This run uses the IHP SG13G2 PDK with a modified .lib file. The gates' delay, capacitance and power values were changed, so the results differ from those of the original IHP SG13G2. The other PDK files (.lef, .gds, wire RC) are unchanged.

## src/rtl/pipeline_hazard_unit.sv

```systemverilog
// pipeline_hazard_unit: shadow pipeline of pending register writes driving
// operand forwarding selects, load-use stalls, memory-wait freezes and
// gated branch redirects.
// Optional feature: define HAZARD_PERF_EN to add 32-bit stall/freeze/flush
// event counters as extra output ports.
module pipeline_hazard_unit #(
  parameter int AW         = 5,
  parameter int STAGES     = 3,
  parameter int LOAD_READY = 1,
  parameter int SEL_W      = $clog2(STAGES + 1)
) (
  input  logic             clk,
  input  logic             rst,
  input  logic             id_valid,
  input  logic [AW-1:0]    id_rs,
  input  logic [AW-1:0]    id_rt,
  input  logic             id_uses_rs,
  input  logic             id_uses_rt,
  input  logic             id_wr_en,
  input  logic [AW-1:0]    id_wr_addr,
  input  logic             id_is_load,
  input  logic             id_branch_taken,
  input  logic             mem_ready,
  output logic [SEL_W-1:0] fwd_rs_sel,
  output logic [SEL_W-1:0] fwd_rt_sel,
  output logic             fwd_rs_load,
  output logic             fwd_rt_load,
  output logic             stall,
  output logic             freeze,
  output logic             branch_ok,
  output logic             flush_if
`ifdef HAZARD_PERF_EN
  ,
  output logic [31:0]      perf_stall_cnt,
  output logic [31:0]      perf_freeze_cnt,
  output logic [31:0]      perf_flush_cnt
`endif
);

  // Record k describes the instruction currently in post-ID stage k (0 = EX).
  logic [STAGES-1:0] rec_v;
  logic [AW-1:0]     rec_addr [STAGES];
  logic [STAGES-1:0] rec_load;

  logic [SEL_W-1:0] rs_sel, rt_sel;
  logic             rs_ld, rt_ld;
  logic             rs_haz, rt_haz;
  logic             rs_active, rt_active;
  logic             stall_int, freeze_int;

  assign rs_active = id_valid && id_uses_rs && (id_rs != '0);
  assign rt_active = id_valid && id_uses_rt && (id_rt != '0);

  // Youngest-match search: scan oldest to youngest so the lowest k wins.
  always_comb begin
    rs_sel = '0;
    rs_ld  = 1'b0;
    rs_haz = 1'b0;
    rt_sel = '0;
    rt_ld  = 1'b0;
    rt_haz = 1'b0;
    for (int k = STAGES - 1; k >= 0; k--) begin
      if (rs_active && rec_v[k] && (rec_addr[k] == id_rs)) begin
        rs_sel = SEL_W'(k + 1);
        rs_ld  = rec_load[k];
        rs_haz = rec_load[k] && (k < LOAD_READY);
      end
      if (rt_active && rec_v[k] && (rec_addr[k] == id_rt)) begin
        rt_sel = SEL_W'(k + 1);
        rt_ld  = rec_load[k];
        rt_haz = rec_load[k] && (k < LOAD_READY);
      end
    end
  end

  // Every output is held low while reset is asserted.
  assign stall_int   = !rst && (rs_haz || rt_haz);
  assign freeze_int  = !rst && !mem_ready;
  assign stall       = stall_int;
  assign freeze      = freeze_int;
  assign branch_ok   = !rst && id_branch_taken && !stall_int && !freeze_int;
  assign flush_if    = branch_ok;
  assign fwd_rs_sel  = rst ? '0 : rs_sel;
  assign fwd_rt_sel  = rst ? '0 : rt_sel;
  assign fwd_rs_load = !rst && rs_ld;
  assign fwd_rt_load = !rst && rt_ld;

  // Advance the shadow pipeline on unfrozen edges; a stall injects a bubble.
  always_ff @(posedge clk or posedge rst) begin
    if (rst) begin
      rec_v    <= '0;
      rec_load <= '0;
      for (int k = 0; k < STAGES; k++) rec_addr[k] <= '0;
    end else if (!freeze_int) begin
      for (int k = STAGES - 1; k >= 1; k--) begin
        rec_v[k]    <= rec_v[k-1];
        rec_addr[k] <= rec_addr[k-1];
        rec_load[k] <= rec_load[k-1];
      end
      if (stall_int) begin
        rec_v[0]    <= 1'b0;
        rec_addr[0] <= '0;
        rec_load[0] <= 1'b0;
      end else begin
        rec_v[0]    <= id_valid && id_wr_en && (id_wr_addr != '0);
        rec_addr[0] <= id_wr_addr;
        rec_load[0] <= id_is_load;
      end
    end
  end

`ifdef HAZARD_PERF_EN
  // Event counters; wrap naturally at 2^32.
  always_ff @(posedge clk or posedge rst) begin
    if (rst) begin
      perf_stall_cnt  <= '0;
      perf_freeze_cnt <= '0;
      perf_flush_cnt  <= '0;
    end else begin
      if (stall_int && !freeze_int) perf_stall_cnt <= perf_stall_cnt + 32'd1;
      if (freeze_int)               perf_freeze_cnt <= perf_freeze_cnt + 32'd1;
      if (branch_ok)                perf_flush_cnt <= perf_flush_cnt + 32'd1;
    end
  end
`endif

endmodule

```

## config.mk

```make
export PLATFORM = ihp-sg13g2
export DESIGN_NAME = pipeline_hazard_unit
export DESIGN_NICKNAME = d
export VERILOG_FILES = /design/src/rtl/pipeline_hazard_unit.sv
export SDC_FILE = /design/constraint.sdc
export NUM_CORES = 1
export LEC_CHECK = 0
export BUFFER_PORTS_ARGS = -buffer_cell sg13g2_buf_2
export CAP_MARGIN = 20
export CORE_MARGIN = 30
export CORE_UTILIZATION = 55
export CTS_CLUSTER_DIAMETER = 50
export CTS_CLUSTER_SIZE = 6
export DETAILED_ROUTE_END_ITERATION = 16
export LIB_FILES = /design/modified/sg13g2_stdcell_typ_1p20V_25C.lib
export PLACE_DENSITY = 0.87
export SLEW_MARGIN = 20
export SYNTH_ARGS = -nofsm -noshare
export SYNTH_HDL_FRONTEND = slang
export SYNTH_SLANG_ARGS = --single-unit
```

## constraint.sdc

```tcl
create_clock -name clk -period 2 [get_ports clk]
set_input_delay 0.3 -clock clk [delete_from_list [all_inputs] [get_ports clk]]
set_output_delay 0.3 -clock clk [all_outputs]
set_load 0.02 [all_outputs]
```

## ihp-sg13g2_excerpts/config.mk

```make
# Excerpt of ihp-sg13g2/config.mk
# A value set with ?= is a default, which the design's own settings replace.
export DONT_USE_CELLS += \
sg13g2_lgcp_1 \
sg13g2_sighold \
sg13g2_slgcp_1 \
sg13g2_dfrbp_2
export IO_PLACER_V ?= Metal2
export IO_PLACER_H ?= Metal3
export MIN_ROUTING_LAYER    ?= Metal2
export MAX_ROUTING_LAYER    ?= Metal5
```

## ihp-sg13g2_excerpts/tech.lef

```lef
# Excerpt of ihp-sg13g2/lef/sg13g2_tech.lef
LAYER Metal2
  TYPE ROUTING ;
  DIRECTION VERTICAL ;
  PITCH 0.48 ;
  WIDTH 0.20 ;
END Metal2
LAYER Metal3
  TYPE ROUTING ;
  DIRECTION HORIZONTAL ;
  PITCH 0.42 ;
  WIDTH 0.20 ;
END Metal3
LAYER Metal4
  TYPE ROUTING ;
  DIRECTION VERTICAL ;
  PITCH 0.48 ;
  WIDTH 0.20 ;
END Metal4
LAYER Metal5
  TYPE ROUTING ;
  DIRECTION HORIZONTAL ;
  PITCH 0.42 ;
  WIDTH 0.20 ;
END Metal5
# Excerpt of ihp-sg13g2/lef/sg13g2_stdcell.lef
SITE CoreSite
  CLASS CORE ;
  SIZE 0.48 BY 3.78 ;
END CoreSite
```

## ihp-sg13g2_excerpts/setRC.tcl

```tcl
# Excerpt of ihp-sg13g2/setRC.tcl
# Resistance in kohm and capacitance in pF, per um of wire. Final timing uses extracted values instead.
set_layer_rc -layer Metal2 -resistance 2.53519E-03 -capacitance 1.69121E-04
set_layer_rc -layer Metal3 -resistance 1.54329E-03 -capacitance 1.82832E-04
set_layer_rc -layer Metal4 -resistance 6.31424E-04 -capacitance 1.66454E-04
set_layer_rc -layer Metal5 -resistance 6.84051E-04 -capacitance 8.57431E-05
set_wire_rc -signal -resistance 2.07259E-03 -capacitance 1.73072E-04
set_wire_rc -clock -resistance 2.48603E-03 -capacitance 1.44812E-04
```

## ihp-sg13g2_excerpts/modified/cells.lib

```liberty
/* modified .lib: these are not the original PDK's values */
/* An excerpt, not the whole library; the values are the modified ones that the flow read. Cells:
   for some kinds of gate, the type with the most total area after synthesis of the first run. Some
   cells of the worst setup path after layout of the first run are included. Delay tables are given
   for some arcs of that path, cut to the rows and columns near its slews and loads. Of an arc's
   conditions, only those that set its delay on the path are kept. The other tables are samples, cut
   to their first index points. Everything else is left out. */
/* /design/modified/sg13g2_stdcell_typ_1p20V_25C.lib (modified) */
library (sg13g2_stdcell_typ_1p20V_25C) {
  delay_model : table_lookup;
  capacitive_load_unit (1,pf);
  leakage_power_unit : "1pW";
  time_unit : "1ns";
  voltage_unit : "1V";
  input_threshold_pct_fall : 50;
  input_threshold_pct_rise : 50;
  nom_voltage : 1.2;
  output_threshold_pct_fall : 50;
  output_threshold_pct_rise : 50;
  slew_lower_threshold_pct_fall : 20;
  slew_lower_threshold_pct_rise : 20;
  slew_upper_threshold_pct_fall : 80;
  slew_upper_threshold_pct_rise : 80;
  power_lut_template (POWER_7x7ds1) {
    variable_1 : input_transition_time;
    variable_2 : total_output_net_capacitance;
  }
  lu_table_template (TIMING_DELAY_7x7ds1) {
    variable_1 : input_net_transition;
    variable_2 : total_output_net_capacitance;
  }
  power_lut_template (passive_POWER_7x1ds1) {
    variable_1 : input_transition_time;
  }
  cell (sg13g2_a21oi_1) {
    area : 9.072;
    cell_leakage_power : 139.662;
    pin (Y) {
      direction : "output";
      function : "!((A1*A2)+B1)";
      max_capacitance : 0.3;
      timing () {
        related_pin : "A1";
        timing_sense : negative_unate;
        timing_type : combinational;
        cell_rise (TIMING_DELAY_7x7ds1) {
          index_1 ("0.0186, 0.0966, 0.174");
          index_2 ("0.001, 0.0234, 0.039");
          values ( \
            "0.050663, 0.192999, 0.290235", \
            "0.0784596, 0.228055, 0.325749", \
            "0.0936755, 0.257528, 0.356465" \
          );
        }
      }
    }
    pin (A1) {
      direction : "input";
      capacitance : 0.00265225;
      rise_capacitance : 0.00262761;
      fall_capacitance : 0.00267689;
    }
    pin (A2) {
      direction : "input";
      capacitance : 0.00268355;
      rise_capacitance : 0.00272432;
      fall_capacitance : 0.00264278;
    }
    pin (B1) {
      direction : "input";
      capacitance : 0.0025329;
      rise_capacitance : 0.00259494;
      fall_capacitance : 0.00247086;
    }
  }
  cell (sg13g2_and4_1) {
    area : 14.5152;
    cell_leakage_power : 246.093;
    pin (X) {
      direction : "output";
      function : "(A*B*C*D)";
      max_capacitance : 0.3;
      timing () {
        related_pin : "B";
        timing_sense : positive_unate;
        timing_type : combinational;
        cell_rise (TIMING_DELAY_7x7ds1) {
          index_1 ("0.0966, 0.174, 0.3294");
          index_2 ("0.001, 0.0234");
          values ( \
            "0.268549, 0.411332", \
            "0.308758, 0.454039", \
            "0.371219, 0.521547" \
          );
        }
      }
    }
    pin (A) {
      direction : "input";
      capacitance : 0.00187212;
      rise_capacitance : 0.00186156;
      fall_capacitance : 0.00188268;
    }
    pin (B) {
      direction : "input";
      capacitance : 0.00197167;
      rise_capacitance : 0.00199891;
      fall_capacitance : 0.00194443;
    }
    pin (C) {
      direction : "input";
      capacitance : 0.00196804;
      rise_capacitance : 0.00200263;
      fall_capacitance : 0.00193345;
    }
    pin (D) {
      direction : "input";
      capacitance : 0.00197433;
      rise_capacitance : 0.00201637;
      fall_capacitance : 0.00193228;
    }
  }
  cell (sg13g2_buf_1) {
    area : 7.2576;
    cell_leakage_power : 137.896;
    pin (X) {
      direction : "output";
      function : "A";
      max_capacitance : 0.3;
    }
    pin (A) {
      direction : "input";
      capacitance : 0.00210495;
      rise_capacitance : 0.00213224;
      fall_capacitance : 0.00207767;
    }
  }
  cell (sg13g2_buf_2) {
    area : 9.072;
    pin (X) {
      direction : "output";
      function : "A";
      max_capacitance : 0.6;
      timing () {
        related_pin : "A";
        timing_sense : positive_unate;
        timing_type : combinational;
        cell_rise (TIMING_DELAY_7x7ds1) {
          index_1 ("0.0966, 0.174");
          index_2 ("0.001, 0.0468");
          values ( \
            "0.100054, 0.176254", \
            "0.125974, 0.203759" \
          );
        }
      }
    }
    pin (A) {
      direction : "input";
      capacitance : 0.00243591;
      rise_capacitance : 0.00247659;
      fall_capacitance : 0.00239523;
    }
  }
  cell (sg13g2_dfrbpq_1) {
    area : 48.9888;
    cell_leakage_power : 393.097;
    pin (Q) {
      direction : "output";
      function : "IQ";
      max_capacitance : 0.3;
    }
    pin (CLK) {
      direction : "input";
      capacitance : 0.00304665;
      rise_capacitance : 0.00326629;
      fall_capacitance : 0.0027904;
      internal_power () {
        rise_power (passive_POWER_7x1ds1) {
          index_1 ("0.0186, 0.0966, 0.174");
          values ( \
            "0.020768, 0.0200417, 0.0200914" \
          );
        }
      }
    }
    pin (D) {
      direction : "input";
      capacitance : 0.00156158;
      rise_capacitance : 0.00155048;
      fall_capacitance : 0.00157269;
    }
    pin (RESET_B) {
      direction : "input";
      capacitance : 0.00559533;
      rise_capacitance : 0.00560625;
      fall_capacitance : 0.00558622;
    }
    ff (IQ,IQN) {
      clear : "RESET_B'";
      clocked_on : "CLK";
      next_state : "D";
    }
  }
  cell (sg13g2_dfrbpq_2) {
    area : 50.8032;
    pin (Q) {
      direction : "output";
      function : "IQ";
      max_capacitance : 0.6;
      timing () {
        related_pin : "CLK";
        timing_sense : non_unate;
        timing_type : rising_edge;
        cell_fall (TIMING_DELAY_7x7ds1) {
          index_1 ("0.0186, 0.0966, 0.174");
          index_2 ("0.001, 0.0468, 0.078");
          values ( \
            "0.295229, 0.405629, 0.467684", \
            "0.36174, 0.472013, 0.534135", \
            "0.406548, 0.516812, 0.57894" \
          );
        }
      }
    }
    pin (CLK) {
      direction : "input";
      capacitance : 0.00305697;
      rise_capacitance : 0.00327698;
      fall_capacitance : 0.00280028;
    }
    pin (D) {
      direction : "input";
      capacitance : 0.00156561;
      rise_capacitance : 0.00155466;
      fall_capacitance : 0.00157656;
    }
    pin (RESET_B) {
      direction : "input";
      capacitance : 0.00564379;
      rise_capacitance : 0.00565519;
      fall_capacitance : 0.0056343;
    }
    ff (IQ,IQN) {
      clear : "RESET_B'";
      clocked_on : "CLK";
      next_state : "D";
    }
  }
  cell (sg13g2_inv_1) {
    area : 5.4432;
    cell_leakage_power : 72.4537;
    pin (Y) {
      direction : "output";
      function : "!(A)";
      max_capacitance : 0.3;
      timing () {
        related_pin : "A";
        timing_sense : negative_unate;
        timing_type : combinational;
        cell_rise (TIMING_DELAY_7x7ds1) {
          index_1 ("0.0186, 0.0966, 0.174");
          index_2 ("0.001, 0.0234");
          values ( \
            "0.0255002, 0.105272", \
            "0.0493934, 0.15795", \
            "0.0613295, 0.199677" \
          );
        }
      }
    }
    pin (A) {
      direction : "input";
      capacitance : 0.00255203;
      rise_capacitance : 0.00259809;
      fall_capacitance : 0.00250598;
    }
  }
  cell (sg13g2_mux2_1) {
    area : 18.144;
    cell_leakage_power : 199.535;
    pin (X) {
      direction : "output";
      function : "(!S*A0)+(S*A1)";
      max_capacitance : 0.3;
      timing () {
        related_pin : "A0";
        timing_sense : positive_unate;
        timing_type : combinational;
        cell_rise (TIMING_DELAY_7x7ds1) {
          index_1 ("0.0186, 0.0966");
          index_2 ("0.001, 0.0234");
          values ( \
            "0.134529, 0.254782", \
            "0.195002, 0.315822" \
          );
        }
      }
      internal_power () {
        related_pin : "S";
        rise_power (POWER_7x7ds1) {
          index_1 ("0.0186, 0.0966");
          index_2 ("0.001, 0.0234, 0.039");
          values ( \
            "0.00962138, 0.0100248, 0.010054", \
            "0.00952456, 0.00990753, 0.00996944" \
          );
        }
      }
    }
    pin (A0) {
      direction : "input";
      capacitance : 0.00228005;
      rise_capacitance : 0.00231487;
      fall_capacitance : 0.00224523;
    }
    pin (A1) {
      direction : "input";
      capacitance : 0.00236538;
      rise_capacitance : 0.00240006;
      fall_capacitance : 0.0023307;
    }
    pin (S) {
      direction : "input";
      capacitance : 0.00414125;
      rise_capacitance : 0.0041792;
      fall_capacitance : 0.0041033;
    }
  }
  cell (sg13g2_nand2_1) {
    area : 7.2576;
    cell_leakage_power : 89.3702;
    pin (Y) {
      direction : "output";
      function : "!(A*B)";
      max_capacitance : 0.3;
      timing () {
        related_pin : "A";
        timing_sense : negative_unate;
        timing_type : combinational;
        cell_rise (TIMING_DELAY_7x7ds1) {
          index_1 ("0.0186, 0.0966, 0.174");
          index_2 ("0.001, 0.0234");
          values ( \
            "0.0327139, 0.125079", \
            "0.0629361, 0.186499", \
            "0.0780182, 0.235164" \
          );
        }
      }
    }
    pin (A) {
      direction : "input";
      capacitance : 0.0023376;
      rise_capacitance : 0.00237139;
      fall_capacitance : 0.00230382;
    }
    pin (B) {
      direction : "input";
      capacitance : 0.00241228;
      rise_capacitance : 0.00250778;
      fall_capacitance : 0.00231676;
    }
  }
  cell (sg13g2_nor2_2) {
    area : 10.8864;
    pin (Y) {
      direction : "output";
      function : "!(A+B)";
      max_capacitance : 0.3;
      timing () {
        related_pin : "B";
        timing_sense : negative_unate;
        timing_type : combinational;
        cell_fall (TIMING_DELAY_7x7ds1) {
          index_1 ("0.0186, 0.0966");
          index_2 ("0.001, 0.0234");
          values ( \
            "0.0343774, 0.0828421", \
            "0.0672219, 0.151467" \
          );
        }
      }
    }
    pin (A) {
      direction : "input";
      capacitance : 0.00562922;
      rise_capacitance : 0.00558487;
      fall_capacitance : 0.00567357;
    }
    pin (B) {
      direction : "input";
      capacitance : 0.00543619;
      rise_capacitance : 0.00557859;
      fall_capacitance : 0.00529378;
    }
  }
  cell (sg13g2_nor3_2) {
    area : 16.3296;
    pin (Y) {
      direction : "output";
      function : "!(A+B+C)";
      max_capacitance : 0.6;
      timing () {
        related_pin : "C";
        timing_sense : negative_unate;
        timing_type : combinational;
        cell_rise (TIMING_DELAY_7x7ds1) {
          index_1 ("0.0186, 0.0966");
          index_2 ("0.001, 0.0468");
          values ( \
            "0.0805583, 0.441135", \
            "0.120978, 0.49214" \
          );
        }
      }
    }
    pin (A) {
      direction : "input";
      capacitance : 0.0055869;
      rise_capacitance : 0.00552309;
      fall_capacitance : 0.00565071;
    }
    pin (B) {
      direction : "input";
      capacitance : 0.00557925;
      rise_capacitance : 0.00557765;
      fall_capacitance : 0.00558084;
    }
    pin (C) {
      direction : "input";
      capacitance : 0.00540469;
      rise_capacitance : 0.00557086;
      fall_capacitance : 0.00523852;
    }
  }
  cell (sg13g2_nor4_2) {
    area : 21.7728;
    cell_leakage_power : 261.391;
    pin (Y) {
      direction : "output";
      function : "!(A+B+C+D)";
      max_capacitance : 0.6;
      timing () {
        related_pin : "A";
        timing_sense : negative_unate;
        timing_type : combinational;
        cell_rise (TIMING_DELAY_7x7ds1) {
          index_1 ("0.0186, 0.0966, 0.174");
          index_2 ("0.001, 0.0468, 0.078");
          values ( \
            "0.193495, 0.671838, 0.99266", \
            "0.237788, 0.717089, 1.03906", \
            "0.266766, 0.751078, 1.07342" \
          );
        }
      }
    }
    pin (A) {
      direction : "input";
      capacitance : 0.00558611;
      rise_capacitance : 0.00552158;
      fall_capacitance : 0.00565064;
    }
    pin (B) {
      direction : "input";
      capacitance : 0.00554565;
      rise_capacitance : 0.00552882;
      fall_capacitance : 0.00556246;
    }
    pin (C) {
      direction : "input";
      capacitance : 0.0055019;
      rise_capacitance : 0.00552915;
      fall_capacitance : 0.00547465;
    }
    pin (D) {
      direction : "input";
      capacitance : 0.00536795;
      rise_capacitance : 0.00554712;
      fall_capacitance : 0.00518878;
    }
  }
  cell (sg13g2_o21ai_1) {
    area : 9.072;
    cell_leakage_power : 191.226;
    pin (Y) {
      direction : "output";
      function : "!((A1+A2)*B1)";
      max_capacitance : 0.3;
      timing () {
        related_pin : "A1";
        timing_sense : negative_unate;
        timing_type : combinational;
        cell_rise (TIMING_DELAY_7x7ds1) {
          index_1 ("0.0186, 0.0966");
          index_2 ("0.001, 0.0234, 0.039");
          values ( \
            "0.111625, 0.373457, 0.552743", \
            "0.159232, 0.427573, 0.607332" \
          );
        }
      }
    }
    pin (A1) {
      direction : "input";
      capacitance : 0.0028321;
      rise_capacitance : 0.00290991;
      fall_capacitance : 0.00275429;
    }
    pin (A2) {
      direction : "input";
      capacitance : 0.0028061;
      rise_capacitance : 0.00296313;
      fall_capacitance : 0.00264907;
    }
    pin (B1) {
      direction : "input";
      capacitance : 0.00269609;
      rise_capacitance : 0.00277168;
      fall_capacitance : 0.0026205;
    }
  }
  cell (sg13g2_or2_1) {
    area : 9.072;
    cell_leakage_power : 102.257;
    pin (X) {
      direction : "output";
      function : "(A+B)";
      max_capacitance : 0.3;
      timing () {
        related_pin : "A";
        timing_sense : positive_unate;
        timing_type : combinational;
        cell_rise (TIMING_DELAY_7x7ds1) {
          index_1 ("0.0186, 0.0966, 0.174");
          index_2 ("0.001, 0.0234, 0.039");
          values ( \
            "0.0766587, 0.166384, 0.225453", \
            "0.127201, 0.217638, 0.276779", \
            "0.159796, 0.251415, 0.3105" \
          );
        }
      }
    }
    pin (A) {
      direction : "input";
      capacitance : 0.00271563;
      rise_capacitance : 0.00270523;
      fall_capacitance : 0.00272601;
    }
    pin (B) {
      direction : "input";
      capacitance : 0.00252683;
      rise_capacitance : 0.00258386;
      fall_capacitance : 0.0024698;
    }
  }
  cell (sg13g2_xor2_1) {
    area : 14.5152;
    cell_leakage_power : 301.252;
    pin (X) {
      direction : "output";
      function : "(A^B)";
      max_capacitance : 0.3;
      timing () {
        related_pin : "B";
        timing_sense : positive_unate;
        timing_type : combinational;
        when : "!A";
        cell_fall (TIMING_DELAY_7x7ds1) {
          index_1 ("0.0186, 0.0966");
          index_2 ("0.001, 0.0234");
          values ( \
            "0.123066, 0.215652", \
            "0.170511, 0.265292" \
          );
        }
      }
      internal_power () {
        related_pin : "B";
        rise_power (POWER_7x7ds1) {
          index_1 ("0.0186, 0.0966, 0.174");
          index_2 ("0.001, 0.0234, 0.039");
          values ( \
            "0.00831214, 0.00782236, 0.00756915", \
            "0.00749698, 0.00743204, 0.00726844", \
            "0.00731491, 0.00733968, 0.00721962" \
          );
        }
      }
    }
    pin (A) {
      direction : "input";
      capacitance : 0.00459622;
      rise_capacitance : 0.00465092;
      fall_capacitance : 0.0045415;
    }
    pin (B) {
      direction : "input";
      capacitance : 0.00410849;
      rise_capacitance : 0.00417342;
      fall_capacitance : 0.00404356;
    }
  }
}
```

The following results are with the modified .lib, not the original.
# Yosys cells after proc, flatten, opt, wreduce, memory -nomap -nowiden
# Index checks and enable logic that the tools add are counted.
# word_totals
word_cells,63
n_memories,0
out_inout_bits,10
mem_bits_rw,0
romBits,0
latchBits,0
ff_bits,21
# op_classes
div_mod_pow,0
shifts,0
eq_ne,6
mux,19
n_bitwise,0
order_cmp,0
n_mul,0
n_addsub,0
reduce_logical,33
# ops
op,count
$eq A5 B5 Y1,6
$logic_and A1 B1 Y1,25
$mux W2,8
$reduce_bool A5 Y1,3
$mux W1,10
$mux W5,1
$logic_not A1 Y1,4
$logic_or A1 B1 Y1,1

# Logic depth before layout (Yosys ltp)
# Gate-level depths: netlist of the first run.
# depth
word_depth,10
depth_mapped,7
ltp_nobuf,5

# Least setup slack after synthesis of the first run
# OpenSTA, ideal clock, no wires.
# synth_path
path_kind,reg-to-output
startpoint,register rec_addr[13] (netlist name)
endpoint,output port flush_if
required_ns,1.700
path_slack_ns,-0.051
stages_incl_launch_ff,7
t_arrival_ns,1.751
path_buffers,1
cell_sequence,dfrbpq_1 xor2_1 nor4_2 and4_2 o21ai_1 and4_1 buf_1
# synth_between
elab_chain_cells,8
word_cells_on_any_way,11
# synth_rtl
element,line_no,text
"start, declared",42,logic [AW-1:0] rec_addr [STAGES];
"start signal, assigned by index",97,rec_addr[k] <= rec_addr[k-1];
"$eq A5 B5 Y1, on equally long branches","63, 68",
"$logic_and A1 B1 Y1, on equally long branches","63, 68",
"$mux W1, on equally long branches","63, 68",
$logic_or A1 B1 Y1 *,77,assign stall_int = !rst && (rs_haz || rt_haz);
$logic_and A1 B1 Y1 *,77,
$logic_not A1 Y1 *,81,assign branch_ok = !rst && id_branch_taken && !stall_int && !freeze_int;
$logic_and A1 B1 Y1 * (2 in series),81,
"end, declared",31,output logic flush_if
# Mark *: on every way between the ends. The rest lies on a longest branch, timed or not.

# Final worst setup path of the first run
# layout_path
startpoint,register rec_addr[3] (netlist name)
endpoint,output port fwd_rt_sel[1]
# layout_between
elab_chain_cells,6
# layout_rtl
element,line_no,text
$eq A5 B5 Y1,68,if (rt_active && rec_v[k] && (rec_addr[k] == id_rt)) begin
$logic_and A1 B1 Y1,68,
$mux W2 (3 in series),68,
$mux W2,84,assign fwd_rt_sel = rst ? '0 : rt_sel;
"end, declared",25,"output logic [SEL_W-1:0] fwd_rt_sel,"
# Every way passes these cells.

# The excerpt's cells in the synthesized netlist of the first run
# synth_cells_by_type
cell_type,count,area_um2
dfrbpq_1,21,1028.8
xor2_1,24,348.4
mux2_1,12,217.7
nand2_1,17,123.4
and4_1,6,87.1
nor4_2,4,87.1
o21ai_1,8,72.6
a21oi_1,6,54.4
buf_1,4,29.0
inv_1,5,27.2
buf_2,1,9.1
or2_1,1,9.1
other types (13),30,355.6
all cells,139,2449.4

# Slew, load and delay along the final worst setup path of the first run
# Extracted parasitics: loads include the wires, and delays are computed at the effective capacitance, not at the whole load.
# layout_launch
path_kind,reg-to-output
launch_clk_at_ns,0.2190
# layout_path_arcs
cell_type,arc,edges,input_wire_delay_ns,in_slew_ns,fanout,load_pF,arc_delay_ns
dfrbpq_2,CLK to Q,rise to fall,0.0000,0.0743,3,0.0128,0.3712
xor2_1,B to X,fall to fall,0.0001,0.0582,1,0.0114,0.1906
nor4_2,A to Y,fall to rise,0.0002,0.1351,1,0.0115,0.3625
and4_1,B to X,rise to rise,0.0002,0.2796,2,0.0089,0.4036
buf_2,A to X,rise to rise,0.0001,0.1086,2,0.0136,0.1250
nor2_2,B to Y,rise to fall,0.0002,0.0440,1,0.0089,0.0663
nor3_2,C to Y,fall to rise,0.0001,0.0492,1,0.0080,0.1521
buf_2,A to X,rise to rise,0.0001,0.1527,1,0.0252,0.1595
# layout_capture
t_arrival_ns,2.0514
required_ns,1.7000
path_slack_ns,-0.3514

The following results are with the modified .lib, not the original.
==> results of run 1 <==
state kept, by name (all words and copies together), names as in the netlist:
register  flops
rec_load      3
rec_addr     15
rec_v         3
worst max path at each step:
| stage | from | end | slack, ns |
|---|---|---|---|
| after floorplan | rec_addr[14] | flush_if | 0.01 |
| after global placement | id_rt[0] | fwd_rt_load | -0.08 |
| after detailed placement | id_rt[0] | fwd_rt_load | -0.27 |
| after CTS | rec_addr[10] | branch_ok | -0.33 |
| after global routing | rec_addr[3] | fwd_rt_sel[0] | -0.42 |
| final | rec_addr[3] | fwd_rt_sel[1] | -0.35 |
cells in the mapped netlist, types with 2 or more instances:
cell type  count  area (um2)
xor2_1        24         348
dfrbpq_1      21        1030
nand2_1       17         123
mux2_1        12         218
o21ai_1        8        72.6
a21oi_1        6        54.4
and4_1         6        87.1
xnor2_1        6        87.1
inv_1          5        27.2
nor4_1         5        54.4
buf_1          4        29.0
nand4_1        4        43.5
nor4_2         4        87.1
nor2_1         3        21.8
a221oi_1       2        29.0
nand2b_1       2        18.1
nor3_1         2        18.1
cell families after synthesis:
group                     synth area share [%]
AOI/OAI and AO/OA                         7.41
DFF                                       42.0
and+or+nand+nor                           20.4
buffers and inverters                     2.67
xor gates and xnor gates                  17.8
muxes                                     9.70
final cells by class:
type / count / area (um2) / share of cell area, %
sequential: 21 / 1050 / 32.0
multi-input combinational: 108 / 1420 / 43.4
inverter: 5 / 27.2 / 0.830
clock buffer: 8 / 88.9 / 2.71
timing repair buffer: 80 / 691 / 21.1
metal layers:
layer | routed length [um] | vias up | GRT usage, %
Metal1 | - | 672 | -
Metal2 | 3500 | 679 | 14.7
Metal3 | 2530 | 77 | 7.62
Metal4 | 416 | 0 | 0
Metal5 | 0 | - | 0
critical path, stage by stage (launching register included):
cell and delay, ns:
dfrbpq_2 0.37, xor2_1 0.19, nor4_2 0.36, and4_1 0.40
buf_2 0.12, nor2_2 0.07, nor3_2 0.15, buf_2 0.16
repair_timing:
action,CTS,global route
pin swaps,19,24
hold buffers,0,0
endpoints found under the setup margin,9,16
setup buffers,11,11
resized for setup,20,9
power breakdown:
part           switching [W]  internal [W]
sequential         0.0000251       0.00116
combinational      0.0000911      0.000124
clock               0.000101      0.000172
total               0.000217       0.00146
metrics by stage:
step                      setup slack [ns]  util, %  std cells
final                               -0.351     77.0        222
after global routing                -0.422     77.0        222
after CTS                           -0.328     74.9        214
after detailed placement            -0.268     68.5        195
after global placement             -0.0773     68.5        195
after floorplan                     0.0141        -        139
==> impl_metrics.py, run 1 <==
metrics = {
    "final_layout": {
        "fin_area_um2": 3280,
        "final_common_cell": "buf_2",
        "final_cell_mix": "buf_2, buf_1, xor2_1, nand2_1, mux2_1",
        "diodes": 0,
        "drive_gt1_share_pct": 36.5,
        "nets": 245,
        "nFillCells": 168,
        "area_growth_pct": 33.9,
    },
    "die": {
        "die_x_um": 127,
        "pin_count": 34,
        "row_count": 17,
        "taps": 0,
        "start_util_pct": 57.5,
        "die_area_um2": 16100,
        "die_h_um": 127,
        "core_area_um2": 4260,
    },
    "run_status": {
        "outcome": "finished with violations",
        "failed_checks": "setup timing",
    },
    "global_route": {
        "antenna_found_initial": 0,
        "grt_overflow": 0,
        "grt_pass1_wl_mm": 9.43,
        "grt_usage_pct": 5.38,
        "first_global_vias": 1367,
        "grt_max_degree": 9,
    },
    "placed_design": {
        "gp_congestion": 0.531,
        "dp_hpwl_mm": 4.72,
        "dpl_cell_area_um2": 2920,
        "port_buffers": 33,
    },
    "drt": {
        "dr.pass1.iters": 4,
        "vias": 1428,
        "post_drt_wl_per_cell_um": 29.0,
        "wl_mm": 6.44,
        "drc": 0,
        "routed_via_density": 6.43,
        "antenna_left": 0,
        "drt_iter0_drc": 116,
    },
    "power_and_ir_drop": {
        "irDropWorstVdd_mv": 5.55,
        "power_density_nw_per_um2": 511,
        "power.total_w": 0.00168,
        "power_leakage_nw": 124,
    },
    "logic_synthesis": {
        "ys_warn_count": 1,
        "syn_avg_cell_area_um2": 17.6,
        "synth_cell_types": 25,
        "syn_nets": 163,
        "synth_area_um2": 2450,
        "ys_seq_elements": 21,
        "netlist_instances": 139,
        "ys.flop_type": "dfrbpq_1",
        "ys_seq_area_share_pct": 42.0,
    },
    "clock_tree": {
        "clk_path_buf_depth": 2,
        "clock_latency_ns": 0.22,
        "clkTransAtPathRegs_ns": 0.08,
        "cts_made_buffers": 5,
        "cts_tree": "done",
        "htree_levels": 2,
        "cts.sinks": 21,
        "cts_root_buffer": "buf_2",
    },
    "timing": {
        "whs_ns": 0.274,
        "rsz0062_at_grt": "yes",
        "fin_ws_ns": -0.351,
        "timing.final.crit_share_pct": 118,
        "finalClockSkew_ns": 0.00811,
        "setup_viol": 10,
        "relSlewSlack_pct": 86.1,
        "slew_violations": 0,
        "final_hold_viol_count": 0,
        "tns_ns": -2.52,
        "fmax_ghz": 0.425,
        "drv_fanout": 0,
        "min_period_ns": 2.35,
        "tightest_slew_ns": 0.350,
    },
    "setup_path": {
        "path_class": "register to output pin",
        "cp_max_fo": 3,
        "reg2regPathDepth": 9,
        "cp-end-kind": "output pin",
        "r2r_end": "rec_addr[11]",
        "cp.arrival_ns": 2.05,
        "r2r_setup_slack_ns": -0.01,
        "critPathLaunchType": "register",
        "worstReg2RegStart": "rec_addr[13]",
        "crit_required_ns": 1.70,
    },
    "hold_path": {
        "holdPathEnd": "rec_load[0]",
        "holdCritStartpoint": "mem_ready",
        "hold_class": "primary input to register",
        "whs_path_depth": 2,
    },
    "flow_run": {
        "drv_cap": 0,
    },
}
(Power assumes the default switching activity.)
==> run 2, diff against run 1 <==
--- a/config.mk
+++ b/config.mk
@@ -7,13 +7,14 @@
 export LEC_CHECK = 0
 export BUFFER_PORTS_ARGS = -buffer_cell sg13g2_buf_2
 export CAP_MARGIN = 20
+export CORE_ASPECT_RATIO = 0.8
 export CORE_MARGIN = 30
-export CORE_UTILIZATION = 55
+export CORE_UTILIZATION = 25
 export CTS_CLUSTER_DIAMETER = 50
 export CTS_CLUSTER_SIZE = 6
 export DETAILED_ROUTE_END_ITERATION = 16
 export LIB_FILES = /design/modified/sg13g2_stdcell_typ_1p20V_25C.lib
-export PLACE_DENSITY = 0.87
+export PLACE_DENSITY = 0.48
 export SLEW_MARGIN = 20
 export SYNTH_ARGS = -nofsm -noshare
 export SYNTH_HDL_FRONTEND = slang
The following results are with the modified .lib, not the original.
==> run 2 against run 1 <==
  * The flow still finishes with violations (setup timing)
  * Utilization fell by 42 points
  * Maximum frequency increased by 4.1%
  * Register-to-register slack better by 0.18 ns
  * Hold slack gained 0.014 ns
  * First-iteration DRC count fell by 52%
  * Global-route usage down 2.1 points
  * Worst setup slack improved by 0.092 ns
  * Largest power group unchanged
  * Highest routed layer unchanged
==> impl_metrics.py, run 2 (synthesized netlist as in run 1, its figures left out) <==
metrics = {
    "setup_path": {
        "path_class": "register to output pin",
        "critical-path-slowest-cell": "and4_1",
        "path_cells": "xor2_1, nor4_2, and4_1, nand3_1, a221oi_1, buf_2",
        "critical_path.top_delay_family": "simple AND/OR/NAND/NOR gates",
        "cp_num_buf_inv": 1,
        "slowest_delay_ns": 0.40,
        "crit_required_ns": 1.70,
        "cp.arrival_ns": 1.96,
        "critPathLaunchType": "register",
        "cp_max_fo": 3,
        "cp-end-kind": "output pin",
    },
    "drt": {
        "post_drt_wl_per_cell_um": 27.5,
        "wl_mm": 6.24,
        "antenna_left": 0,
        "drc": 0,
        "routed_via_density": 5.73,
        "vias": 1300,
        "dr.pass1.iters": 4,
        "drt_iter0_drc": 56,
    },
    "clock_tree": {
        "clock_latency_ns": 0.21,
        "clk_path_buf_depth": 2,
        "cts_made_buffers": 5,
        "cts_root_buffer": "buf_4",
        "cts_tree": "done",
        "clkTransAtPathRegs_ns": 0.05,
        "cts.sinks": 21,
        "htree_levels": 2,
    },
    "final_layout": {
        "reg.largest.list": "rec_addr (15), rec_load (3), rec_v (3)",
        "area_growth_pct": 36.4,
        "final_cell_mix": "buf_2, buf_1, xor2_1, nand2_1, dfrbpq_1",
        "drive_gt1_share_pct": 32.6,
        "fin_util_pct": 34.8,
        "nets": 250,
        "diodes": 0,
        "regMostFlops": "rec_addr",
        "largest_reg_flops": 15,
    },
    "flow_run": {
        "drv_cap": 0,
    },
    "run_status": {
        "failed_checks": "setup timing",
        "outcome": "finished with violations",
    },
    "global_route": {
        "grt_pass1_wl_mm": 9.04,
        "first_global_vias": 1369,
        "grt_overflow": 0,
        "grt_usage_pct": 3.29,
        "antenna_found_initial": 0,
        "grt_max_degree": 9,
    },
    "die": {
        "pin_count": 34,
        "die_x_um": 171,
        "die_area_um2": 25300,
        "row_count": 23,
        "die_h_um": 149,
        "start_util_pct": 25.5,
        "taps": 0,
        "core_area_um2": 9600,
    },
    "power_and_ir_drop": {
        "power_leakage_nw": 667,
        "power_density_nw_per_um2": 522,
        "irDropWorstVdd_mv": 5.66,
        "power.total_w": 0.00174,
    },
    "timing": {
        "min_period_ns": 2.26,
        "setup_viol": 9,
        "slew_violations": 0,
        "fmax_ghz": 0.443,
        "timing.final.crit_share_pct": 113,
        "drv_fanout": 0,
        "finalClockSkew_ns": 0.00219,
        "final_hold_viol_count": 0,
        "whs_ns": 0.288,
        "relSlewSlack_pct": 89.8,
        "tightest_slew_ns": 0.257,
        "fin_ws_ns": -0.259,
        "rsz0062_at_grt": "yes",
    },
    "hold_path": {
        "hold_class": "primary input to register",
    },
    "placed_design": {
        "dp_hpwl_mm": 5.22,
        "gp_congestion": 0.491,
        "port_buffers": 33,
    },
}
## run 2: cell types whose count changed in the layout (fill, tap and decap cells not counted), moves of 5 or more
| cell | delta |
|---|---|
| buf_1 | +6 |
| buf_2 | -7 |
| dfrbpq_2 | -6 |
| buf_4 | +5 |
| dfrbpq_1 | +6 |
## run 2: final timing paths
kind | start | end | slack [ns] | depth (start not counted)
worst max-delay path | rec_addr[0] | fwd_rt_load | -0.26 | 6
worst min-delay path | mem_ready | rec_load[0] | 0.29 | 2
worst max register to register | rec_addr[10] | rec_addr[11] | 0.17 | 8
worst min register to register | rec_load[0] | rec_load[0] | 0.55 | 2
max in group asynchronous | rst | rec_addr[11] | 0.84 | 4
min in group asynchronous | rst | rec_load[2] | 0.65 | 2
## run 2: area by class of cell
class | instances | area [um2]
inverters | 5 | 27.2
flip-flops and latches | 21 | 1040
repair buffers | 85 | 740
fillers | 632 | 6260
clock buffers | 8 | 116
multi-input cells | 108 | 1420
## run 2: stage by stage
step                setup slack, ns  TNS [ns]  instance area, um2  std cells
finish                       -0.259     -1.68                3340        227
global route                 -0.375     -2.77                3340        227
CTS                          -0.262     -1.86                3290        226
detailed placement           -0.193    -0.831                3040        207
global placement             -0.152    -0.642                3040        207
floorplan                    0.0141         0                2450        139
## run 2: per-layer routing
layer	up-vias	routed length, um	share of wire (%)	global-route usage (%)
Metal1	684	-	-	-
Metal2	605	3280	52	7.53
Metal3	11	2910	47	5.80
Metal4	0	57	0.91	0
Metal5	-	0	0	0
## run 2: power breakdown
group	switching (W)	internal, W
logic	0.0000842	0.000131
registers	0.0000240	0.00116
clock network	0.000101	0.000242
total	0.000209	0.00153
## run 2: worst register-to-register path, stage delays in order (launching register included)
cell	delay, ns
dfrbpq_2	0.36
xor2_1	0.19
nor4_2	0.30
buf_1	0.13
nand4_1	0.15
buf_2	0.14
a21oi_2	0.12
buf_8	0.12
o21ai_1	0.10
## run 2: timing repair
action,4_1_cts,5_1_grt
endpoints found under the hold margin,0,0
resized for setup,12,10
setup endpoints to repair,9,16
hold buffers,0,0
pin swaps,17,14
setup buffers,11,3
